===== src/rtl/rotr_seq.sv =====
// rotr_seq: sequential right-circular rotator.
// One bit per clock in a single shift register, valid/ready on both sides.
module rotr_seq #(
  parameter int WIDTH = 8,
  parameter int AMT_W = $clog2(WIDTH)
) (
  input  logic             clk,
  input  logic             rst,
  input  logic             in_valid,
  output logic             in_ready,
  input  logic [WIDTH-1:0] in_data,
  input  logic [AMT_W-1:0] in_amt,
  output logic             out_valid,
  input  logic             out_ready,
  output logic [WIDTH-1:0] out_data,
  output logic             busy
);

  typedef enum logic [1:0] {
    IDLE  = 2'd0,
    SHIFT = 2'd1,
    DONE  = 2'd2
  } state_t;

  state_t           state_q;
  state_t           state_d;
  logic [WIDTH-1:0] shreg;
  logic [AMT_W-1:0] count;
  logic             accept;
  logic             last;

  assign in_ready  = (state_q == IDLE) && !rst;
  assign accept    = in_valid && in_ready;
  assign last      = (count == AMT_W'(1));
  assign out_valid = (state_q == DONE);
  assign out_data  = shreg;
  assign busy      = (state_q != IDLE);

  // Next-state decode for the three-state control.
  always_comb begin
    state_d = state_q;
    unique case (state_q)
      IDLE: begin
        if (accept) begin
          if (in_amt == '0) begin
            state_d = DONE;
          end else begin
            state_d = SHIFT;
          end
        end
      end
      SHIFT: begin
        if (last) begin
          state_d = DONE;
        end
      end
      DONE: begin
        if (out_ready) begin
          state_d = IDLE;
        end
      end
      default: state_d = IDLE;
    endcase
  end

  // State register; reset wins over everything.
  always_ff @(posedge clk) begin
    if (rst) begin
      state_q <= IDLE;
    end else begin
      state_q <= state_d;
    end
  end

  // Datapath: load on accept, rotate right once per SHIFT cycle.
  always_ff @(posedge clk) begin
    if (rst) begin
      shreg <= '0;
      count <= '0;
    end else begin
      unique case (1'b1)
        (state_q == IDLE) && accept: begin
          shreg <= in_data;
          count <= in_amt;
        end
        (state_q == SHIFT): begin
          shreg <= {shreg[0], shreg[WIDTH-1:1]};
          count <= count - AMT_W'(1);
        end
        default: begin
          shreg <= shreg;
          count <= count;
        end
      endcase
    end
  end

endmodule


===== config.mk =====
export PLATFORM = asap7
export DESIGN_NAME = rotr_seq
export DESIGN_NICKNAME = d
export VERILOG_FILES = /design/src/rtl/rotr_seq.sv
export SDC_FILE = /design/constraint.sdc
export NUM_CORES = 1
export LEC_CHECK = 0
export ABC_AREA = 1
export BUFFER_PORTS_ARGS = -buffer_cell BUFx2_ASAP7_75t_R
export CAP_MARGIN = 20
export CORE_MARGIN = 1
export CORE_UTILIZATION = 48
export CORNER = BC
export CTS_CLUSTER_DIAMETER = 8
export DETAILED_ROUTE_END_ITERATION = 16
export GPL_ROUTABILITY_DRIVEN = 0
export PLACE_DENSITY = 0.81
export SETUP_SLACK_MARGIN = 5.0
export SYNTH_ARGS = -nofsm -noshare
export SYNTH_HDL_FRONTEND = slang
export SYNTH_SLANG_ARGS = --single-unit

===== constraint.sdc =====
# times in ps, capacitances in fF
create_clock -name clk -period 140 [get_ports clk]
set_clock_uncertainty 10 [all_clocks]
set_input_delay 28 -clock clk [delete_from_list [all_inputs] [get_ports clk]]
set_output_delay 28 -clock clk [all_outputs]
set_load 1 [all_outputs]

==> results.txt, run 1 <==
Synth cell types: 21
# clock sinks: 13
Pwr dens: 53,900 nW/um^2
Global Route Usage Sum: 7.06%
Worst Path Max Fanout: 3
Chip Height: 7.36 um
Crit start category: register
Clock root buffer: BUFx2
# rows: 19
Synth top area share: 27.5%
Register bit total from synthesis: 13
Buf/Inv on CP: 3
Crit path kind: register to output port
Routed length per instance: 1.39 um
P_leak: 14.9 nW
Adder-cell share of the synthesized area: 0%
Crit path arrival time: 132 ps
H-tree depth: 1
Rel. slew slack: 87.0%
Worst skew pair latency: 31 ps
CP startpoint: state_q[0]
Largest net degree at the start of global routing: 13
Initial Utilization: 50.9%
Dpl ws: -15.5 ps
Worst path slowest cell: DFFHQNx2
CTS tree: done
CP most frequent cell: BUFx6f
CTS max path bufs: 2
Max-cap viol count: 0
Synthesized area: 13.8 sq um
Origin of the worst min-delay path: rst
M3 WL post-DR: 140 um
Crit-path cells: BUFx6f, BUFx6f, NAND2x2, BUFx3
Post-DR vias/cell: 5.56
Post-layout util: 74.2%
Crit share post-route: 122%
Status: finished with violations
Number of I/O pins: 26
Final hold violations: 0
FFs w/ async S/R, synth: 0%
Chip width: 7.36 um
Peak supply drop: 0.0226 V
HP Class: input pin to register
Layout cell share with drive strength beyond 1: 53.9%
DR WL M4: 24 um
DIE AREA: 54.2 sq um
ANT cells: 0
Largest cells by area after synthesis: DFFHQNx1 (27%), AOI21x1 (20%), NAND2x1 (9.5%)
Post-route minimum period: 170 ps
Yosys warns: 1
Synth-to-layout area growth: 45.8%
Count leader, synth: AOI21x1
RSZ-0062 raised after global routing: yes
Req. time, crit path: 102 ps
Top FF cell, synth: DFFHQNx1
Clock transition at the registers of the reported paths: 19 ps
Cells after Synth: 115
CP peak stage delay: 46 ps
Dpl cells: 183
CP delay by family, top: flip-flops
Worst setup margin: -30.2 ps
DRT iter0 DRCs: 4
CP Capture Type: output port
Fmax: 5.88 GHz
Failing checks: setup timing
Port-buffer cells: 25
1st-pass router iterations: 2
Residual DRC: 0
Top post-synthesis cells by count: AOI21x1 (24), NAND2x1 (15), INVx1 (14)
Leading area contributor after synthesis: DFFHQNx1
Non-Filler Instances: 203
Post-Syn Nets: 130
Worst flop-to-flop path startpoint: state_q[0]
Sequential-to-total area share from yosys stat: 27.5%
Syn_area_per_cell: 0.120 sq um
M2 WL: 101 um
Gr ovfl total: 0
Routed Antenna Nets: 0
Total length of routed wires: 282 um
Via count: 1,129
Slew @ Worst Pin: 41.6 ps
First-pass GRT wire length: 474 um
Hpwl dp: 205 um
Num CTS Buffers: 3
Layout Nets: 181
Post-synthesis simple-gate area fraction: 34.6%
Overall power: 1.08 mW
Compound-gate portion of the synthesized area: 24.1%
Slew Limit Fails: 0
Number of global-route vias before repair: 1,119
Core outline area: 27.1 sq um
Xor and xnor area share after synthesis: 1.16%
Main combinational cell family by area after synthesis: simple AND/OR/NAND/NOR gates
Setup-failing EPs final: 16
-- per-stage QoR --
stage / setup TNS (ps) / hold slack (ps) / instance area (sq um)
6_report: -384 / 5.34 / 20.1
3_5_place_dp: -208 / 40.2 / 17.3
2_1_floorplan: -91.8 / 26.0 / 13.9
4_1_cts: -348 / 5.44 / 19.1
3_3_place_gp: -180 / 39.7 / 17.3
5_1_grt: -450 / 5.10 / 20.1
-- logic make-up after synthesis --
group / count (synthesis)
simple gates: 47
compound gates: 28
buf+inv: 26
flops: 13
xor+xnor: 1
-- path summary, 6_finish.rpt --
check / end / depth (start not counted) / slack [ps]
setup / recovery: busy / 4 / -30
hold / removal: count[1] / 4 / 5
setup reg to reg: count[1] / 7 / -26
hold reg to reg: out_data[4] / 3 / 40
-- final cells by class --
cell class / instances / area [sq um]
Clock buffer: 4 / 0.292
Inverter: 18 / 1.04
Tap cell: 38 / 1.11
Sequential cell: 13 / 3.81
Timing Repair inverter: 1 / 0.0729
Multi-Input combinational cell: 77 / 8.94
Fill cell: 119 / 7.01
Timing Repair Buffer: 52 / 4.88
-- cells in the final DEF (no fill, tap or decap), types with 3 or more instances in the layout --
cell type / synthesis / routed
AOI21x1: 24 / 24
BUFx3: 0 / 24
BUFx2: 3 / 23
NAND2x1: 15 / 14
DFFHQNx1: 13 / 12
AND3x1: 9 / 9
INVx2: 1 / 8
BUFx6f: 2 / 7
INVx1: 14 / 6
NOR2x2: 3 / 6
AND2x4: 0 / 6
INVx3: 3 / 4
AND2x2: 10 / 4
NOR2x1: 5 / 3
NAND3x1: 3 / 3
-- sequential cells by signal, indices dropped and copies added, names as in the netlist --
| signal | cells |
|---|---|
| count | 3 |
| out_data | 8 |
| state_q | 2 |
-- what timing repair did --
| action | 4_1_cts | 5_1_grt |
|---|---|---|
| hold buffers | 0 | 0 |
| endpoints found under the setup margin | 18 | 24 |
| pin swaps | 10 | 5 |
| gates resized for setup | 24 | 11 |
| cloned | 2 | 0 |
| setup buffers | 5 | 9 |
-- per-layer routing --
| metal | track usage, % | share of wire (%) | up-vias |
|---|---|---|---|
| M1 | - | - | 462 |
| M2 | 14.8 | 36 | 590 |
| M3 | 14.8 | 50 | 56 |
| M4 | 2.58 | 8.5 | 21 |
| M5 | 1.89 | 5.7 | 0 |
| M6 | 0 | 0 | 0 |
| M7 | 0 | 0 | - |
-- where the power goes --
group / switching (mW) / total [mW] / internal [mW] / leakage [nW]
sequential: 0.0329 / 0.245 / 0.212 / 2.16
combinational: 0.376 / 0.753 / 0.376 / 12.6
clock: 0.0487 / 0.0867 / 0.0380 / 0.174
-- tightest hold or removal path, stage by stage --
cell and delay [ps]:
BUFx2 12, INVx3 7, OAI21x1 6, AOI211x1 7
Note: power is estimated with default switching activity, not from simulation.
==> run 2, diff against run 1 <==
ABC_AREA = not set   (was 1)
CORE_UTILIZATION = 46   (was 48)
PLACE_DENSITY = 0.8   (was 0.81)
==> run 2 against run 1 <==
Against the previous run: the run still ends with setup timing unresolved; area after synthesis shrank 17%; via count is essentially flat; final area shrank 14%; first-iteration DRC count grew to 14 times the previous value; critical endpoint is now in_ready; cell count shrank 10%; highest routed layer unchanged; critical path type unchanged; sequential power shrank 16%.
==> results.txt, run 2 <==
Num CTS Buffers: 3
Hpwl dp: 200 um
Synth top area share: 32.9%
P_leak: 12.0 nW
Non-Filler Instances: 182
Pwr dens: 36,300 nW/um^2
Top FF cell, synth: DFFHQNx1
Buf/Inv on CP: 3
Largest cells by area after synthesis: DFFHQNx1 (33%), OA211x2 (11%), OA21x2 (8.9%)
Setup-failing EPs final: 15
Largest net degree at the start of global routing: 14
Worst skew pair latency: 31 ps
Port-buffer cells: 25
H-tree depth: 1
Leading area contributor after synthesis: DFFHQNx1
CP most frequent cell: BUFx3
Combinational fraction of design power: 53.8%
Core outline area: 24.1 sq um
Chip Height: 7.00 um
Fin Hold WS: 16.9 ps
Crit share post-route: 124%
CP Capture Type: output port
Post-Syn Nets: 112
Overall power: 0.630 mW
Worst Path Max Fanout: 3
Most frequent cells in the layout: BUFx2 (25), BUFx3 (20), DFFHQNx1 (13)
Layout cell share with drive strength beyond 1: 64.4%
# rows: 18
Fmax: 5.76 GHz
Commonest non-fill, non-tap cell in the layout: BUFx2
Cells after Synth: 97
Total length of routed wires: 287 um
FFs w/ async S/R, synth: 0%
Clock transition at the registers of the reported paths: 18 ps
Routed Antenna Nets: 0
Residual DRC: 0
# hold bufs at CTS: 0
Syn_area_per_cell: 0.119 sq um
Slew @ Worst Pin: 53.6 ps
Dpl cells: 164
Gr ovfl total: 0
Failing checks: setup timing
Synth cell types: 23
First-pass GRT wire length: 461 um
Post-route minimum period: 174 ps
Peak supply drop: 0.0135 V
Worst setup margin: -33.8 ps
Slew Limit Fails: 0
Max-cap viol count: 0
CTS max path bufs: 2
Net Sw Frac: 31.7%
Synth-to-layout area growth: 50.8%
Post-DR vias/cell: 6.21
CTS tree: done
Crit start category: register
Crit path kind: register to output port
Status: finished with violations
Clk pwr share: 13.6%
Dpl ws: -16.9 ps
Rel. slew slack: 83.3%
Internal: 0.430 mW
CP delay by family, top: buffers and inverters
1st-pass router iterations: 2
Layout Nets: 162
Worst path slowest cell: DFFHQNx1
Seq pwr share: 32.7%
Top post-synthesis cells by count: INVx1 (15), DFFHQNx1 (13), OA211x2 (11)
Chip width: 7.00 um
Initial Utilization: 47.7%
P_sw: 0.200 mW
HP Class: input pin to register
Post-layout util: 71.9%
Number of global-route vias before repair: 1,049
Crit path arrival time: 136 ps
Crit-path cells: BUFx6f, NAND2x2, BUFx3, NOR2x1, BUFx3
Count leader, synth: INVx1
Global Route Usage Sum: 7.28%
Synthesized area: 11.5 sq um
Req. time, crit path: 102 ps
Clock root buffer: BUFx2
CP peak stage delay: 43 ps
Via count: 1,130
Number of I/O pins: 26
Routed length per instance: 1.58 um
Register bit total from synthesis: 13
ANT cells: 0
RSZ-0062 raised after global routing: yes
Sequential-to-total area share from yosys stat: 32.9%
# clock sinks: 13
Fin Setup TNS: -319 ps
Final hold violations: 0
Yosys warns: 1
Design Area, Final: 17.4 sq um
Number of flip-flops in the largest register: 8
DIE AREA: 49.0 sq um
Placed Instance Area: 15.1 sq um
DRT iter0 DRCs: 54
==> run 2: power by group through the flow <==
| stage | Clock (mW) | Sequential, mW | Combinational (mW) |
|---|---|---|---|
| after floorplan | 0 | 0.204 | 0.201 |
| after global placement | 0 | 0.207 | 0.267 |
| after detailed placement | 0 | 0.207 | 0.270 |
| after CTS | 0.0857 | 0.201 | 0.308 |
| after global routing | 0.0902 | 0.207 | 0.351 |
| final | 0.0855 | 0.206 | 0.339 |
==> run 2: repair_timing <==
action	CTS	global route
setup buffers	8	6
resized for setup	11	17
pin swaps	4	3
setup endpoints to repair	14	24
endpoints found under the hold margin	0	0
==> run 2: final timing paths <==
kind | startpoint | to | slack, ps | cells after the start
min | out_ready | state_q[1] | 17 | 4
max reg2reg | state_q[1] | count[0] | -22 | 5
min reg2reg | count[1] | count[1] | 43 | 2
max | state_q[1] | in_ready | -34 | 5
==> run 2: final cells by class <==
type | instances | area, sq um
Sequential cell | 13 | 3.79
Fill cell | 131 | 6.78
Tap cell | 36 | 1.05
Timing Repair Buffer | 53 | 4.97
Inverter | 16 | 0.860
Multi-Input combinational cell | 60 | 6.40
Clock buffer | 4 | 0.292
==> run 2: kinds of logic (layout without fill, tap and decap cells) <==
logic type             after synthesis  in the layout  synth area share [%]
AO/OA/AOI/OAI                       29             29                  28.4
AND/OR/NAND/NOR                     31             31                  25.7
buffers and inverters               24             73                  13.0
flip-flops                          13             13                  32.9
==> run 2: worst register-to-register path: stages, from the launching register on <==
cell and delay, ps:
DFFHQNx1 44, BUFx3 18, AND4x2 31, BUFx6f 17, AO221x1 18, OA211x2 19
==> run 2: layer usage <==
metal  up-vias  routed length (um)  global-route usage [%]
M5           0                  12                    2.93
M3          82                 143                    14.1
M1         444                   -                       -
M6           0                   0                       0
M7           -                   0                       0
M4          21                  28                    2.27
M2         583                 102                    16.2
==> run 3, diff against run 2 <==
CORE_UTILIZATION = 25   (was 46)
PLACE_DENSITY = 0.52   (was 0.8)
REMOVE_ABC_BUFFERS = 1   (was not set)
==> run 3 against run 2 <==
Against the previous run: the flow still finishes with violations (setup timing); clock power up 2%; core utilization down 32 points; critical path depth unchanged; via count down 2.1%; global-route usage down 2.5 points; worst setup slack better by 1.3 ps; fmax up 0.76%; register-to-register slack worse by 6 ps; largest cell class unchanged; clock-buffer cell count unchanged; total power down 0.44%; non-clock buffer count up 1.
==> results.txt, run 3 (synthesis results as in run 2) <==
DRT iter0 DRCs: 23
Clock root buffer: BUFx2
CTS max path bufs: 2
Number of flip-flops in the largest register: 8
CP Capture Type: output port
Crit share post-route: 123%
Core outline area: 43.7 sq um
Worst Path Max Fanout: 2
First-pass GRT wire length: 462 um
Post-DR vias/cell: 5.67
CTS tree: done
Dpl cells: 175
Pwr dens: 35,900 nW/um^2
Worst Reg2Reg Path Length in Cells: 7
# hold bufs at CTS: 0
CP peak stage delay: 40 ps
Via count: 1,106
Number of global-route vias before repair: 1,047
Worst hold stages: 4
Initial Utilization: 26.3%
RSZ-0062 raised after global routing: yes
Crit path arrival time: 134 ps
Worst setup margin: -32.4 ps
Routed Antenna Nets: 0
Gr ovfl total: 0
Num CTS Buffers: 3
Layout Nets: 163
DIE AREA: 77.2 sq um
Crit-path cells: BUFx3, NAND2x2, BUFx3, NOR2x1, BUFx3
M2 WL: 106 um
Post-route minimum period: 172 ps
M3 WL post-DR: 127 um
Final hold violations: 0
Placed Instance Area: 15.3 sq um
Routed length per instance: 1.51 um
CP most frequent cell: BUFx3
DR WL M4: 44 um
Peak supply drop: 0.00560 V
Design Area, Final: 17.5 sq um
Number of I/O pins: 26
Total length of routed wires: 295 um
Slew Limit Fails: 0
Worst skew pair latency: 32 ps
Clock transition at the registers of the reported paths: 18 ps
Dpl ws: -17.7 ps
Layout cell share with drive strength beyond 1: 63.3%
Global Route Usage Sum: 4.82%
Crit start category: register
HP Class: input pin to register
Setup-failing EPs final: 14
ANT cells: 0
Slew @ Worst Pin: 55.7 ps
Most frequent cells in the layout: BUFx3 (27), BUFx2 (23), DFFHQNx1 (13)
Synth-to-layout area growth: 51.8%
Worst path slowest cell: DFFHQNx1
# rows: 24
Max-cap viol count: 0
1st-pass router iterations: 2
Non-Filler Instances: 195
Port-buffer cells: 25
Chip width: 8.79 um
Req. time, crit path: 102 ps
Fmax: 5.80 GHz
H-tree depth: 1
# clock sinks: 13
Failing checks: setup timing
Largest net degree at the start of global routing: 14
Rel. slew slack: 82.6%
Commonest non-fill, non-tap cell in the layout: BUFx3
Chip Height: 8.79 um
Status: finished with violations
Residual DRC: 0
P_leak: 11.6 nW
Crit path kind: register to output port
Hpwl dp: 205 um
run 3: critical path, delay by kind of cell, from the launching register on:
| kind | cells | cell delay [ps] |
|---|---|---|
| simple gates | 2 | 16 |
| flops | 1 | 40 |
| buf+inv | 3 | 46 |
run 3: worst paths after layout:
path                            slack (ps)           to        from
worst max-delay path                   -32     in_ready  state_q[0]
worst min-delay path                    14   state_q[1]   out_ready
worst max register to register         -27  out_data[3]  state_q[1]
worst min register to register          44     count[1]    count[1]
run 3: metrics by stage:
step	power, mW	TNS [ps]	utilization (%)	hold slack, ps
2_1_floorplan	0.381	-573	-	23.3
3_3_place_gp	0.473	-183	34.9	43.4
3_5_place_dp	0.472	-188	34.9	43.1
4_1_cts	0.593	-337	37.8	14.0
5_1_grt	0.644	-377	40.0	13.7
6_report	0.627	-325	40.0	14.5
run 3: final cells by class:
class	count	area (sq um)
Clock buffer	4	0.292
Timing Repair Buffer	54	4.88
Tap cell	48	1.40
Inverter	16	0.831
Sequential cell	13	3.79
Multi-Input combinational cell	60	6.28
Fill cell	202	26.3
run 3: layer usage:
layer	global-route usage, %	vias up	part of all wire, %
M7	0	-	0
M6	0	0	0
M5	1.96	0	5.4
M4	2.47	18	15
M3	8.66	83	43
M2	10.6	559	36
M1	-	446	-
run 3: repair_timing:
| item | in CTS | in global routing |
|---|---|---|
| setup endpoints to repair | 17 | 24 |
| pin swaps | 15 | 1 |
| gates resized for setup | 12 | 13 |
| endpoints found under the hold margin | 0 | 0 |
| setup buffers | 7 | 9 |
| gates cloned | 0 | 1 |
run 3: where the power goes:
part / internal, mW / switching, mW
Sequential: 0.187 / 0.0168
Clock: 0.0381 / 0.0493
Combinational: 0.202 / 0.134
Total: 0.427 / 0.200
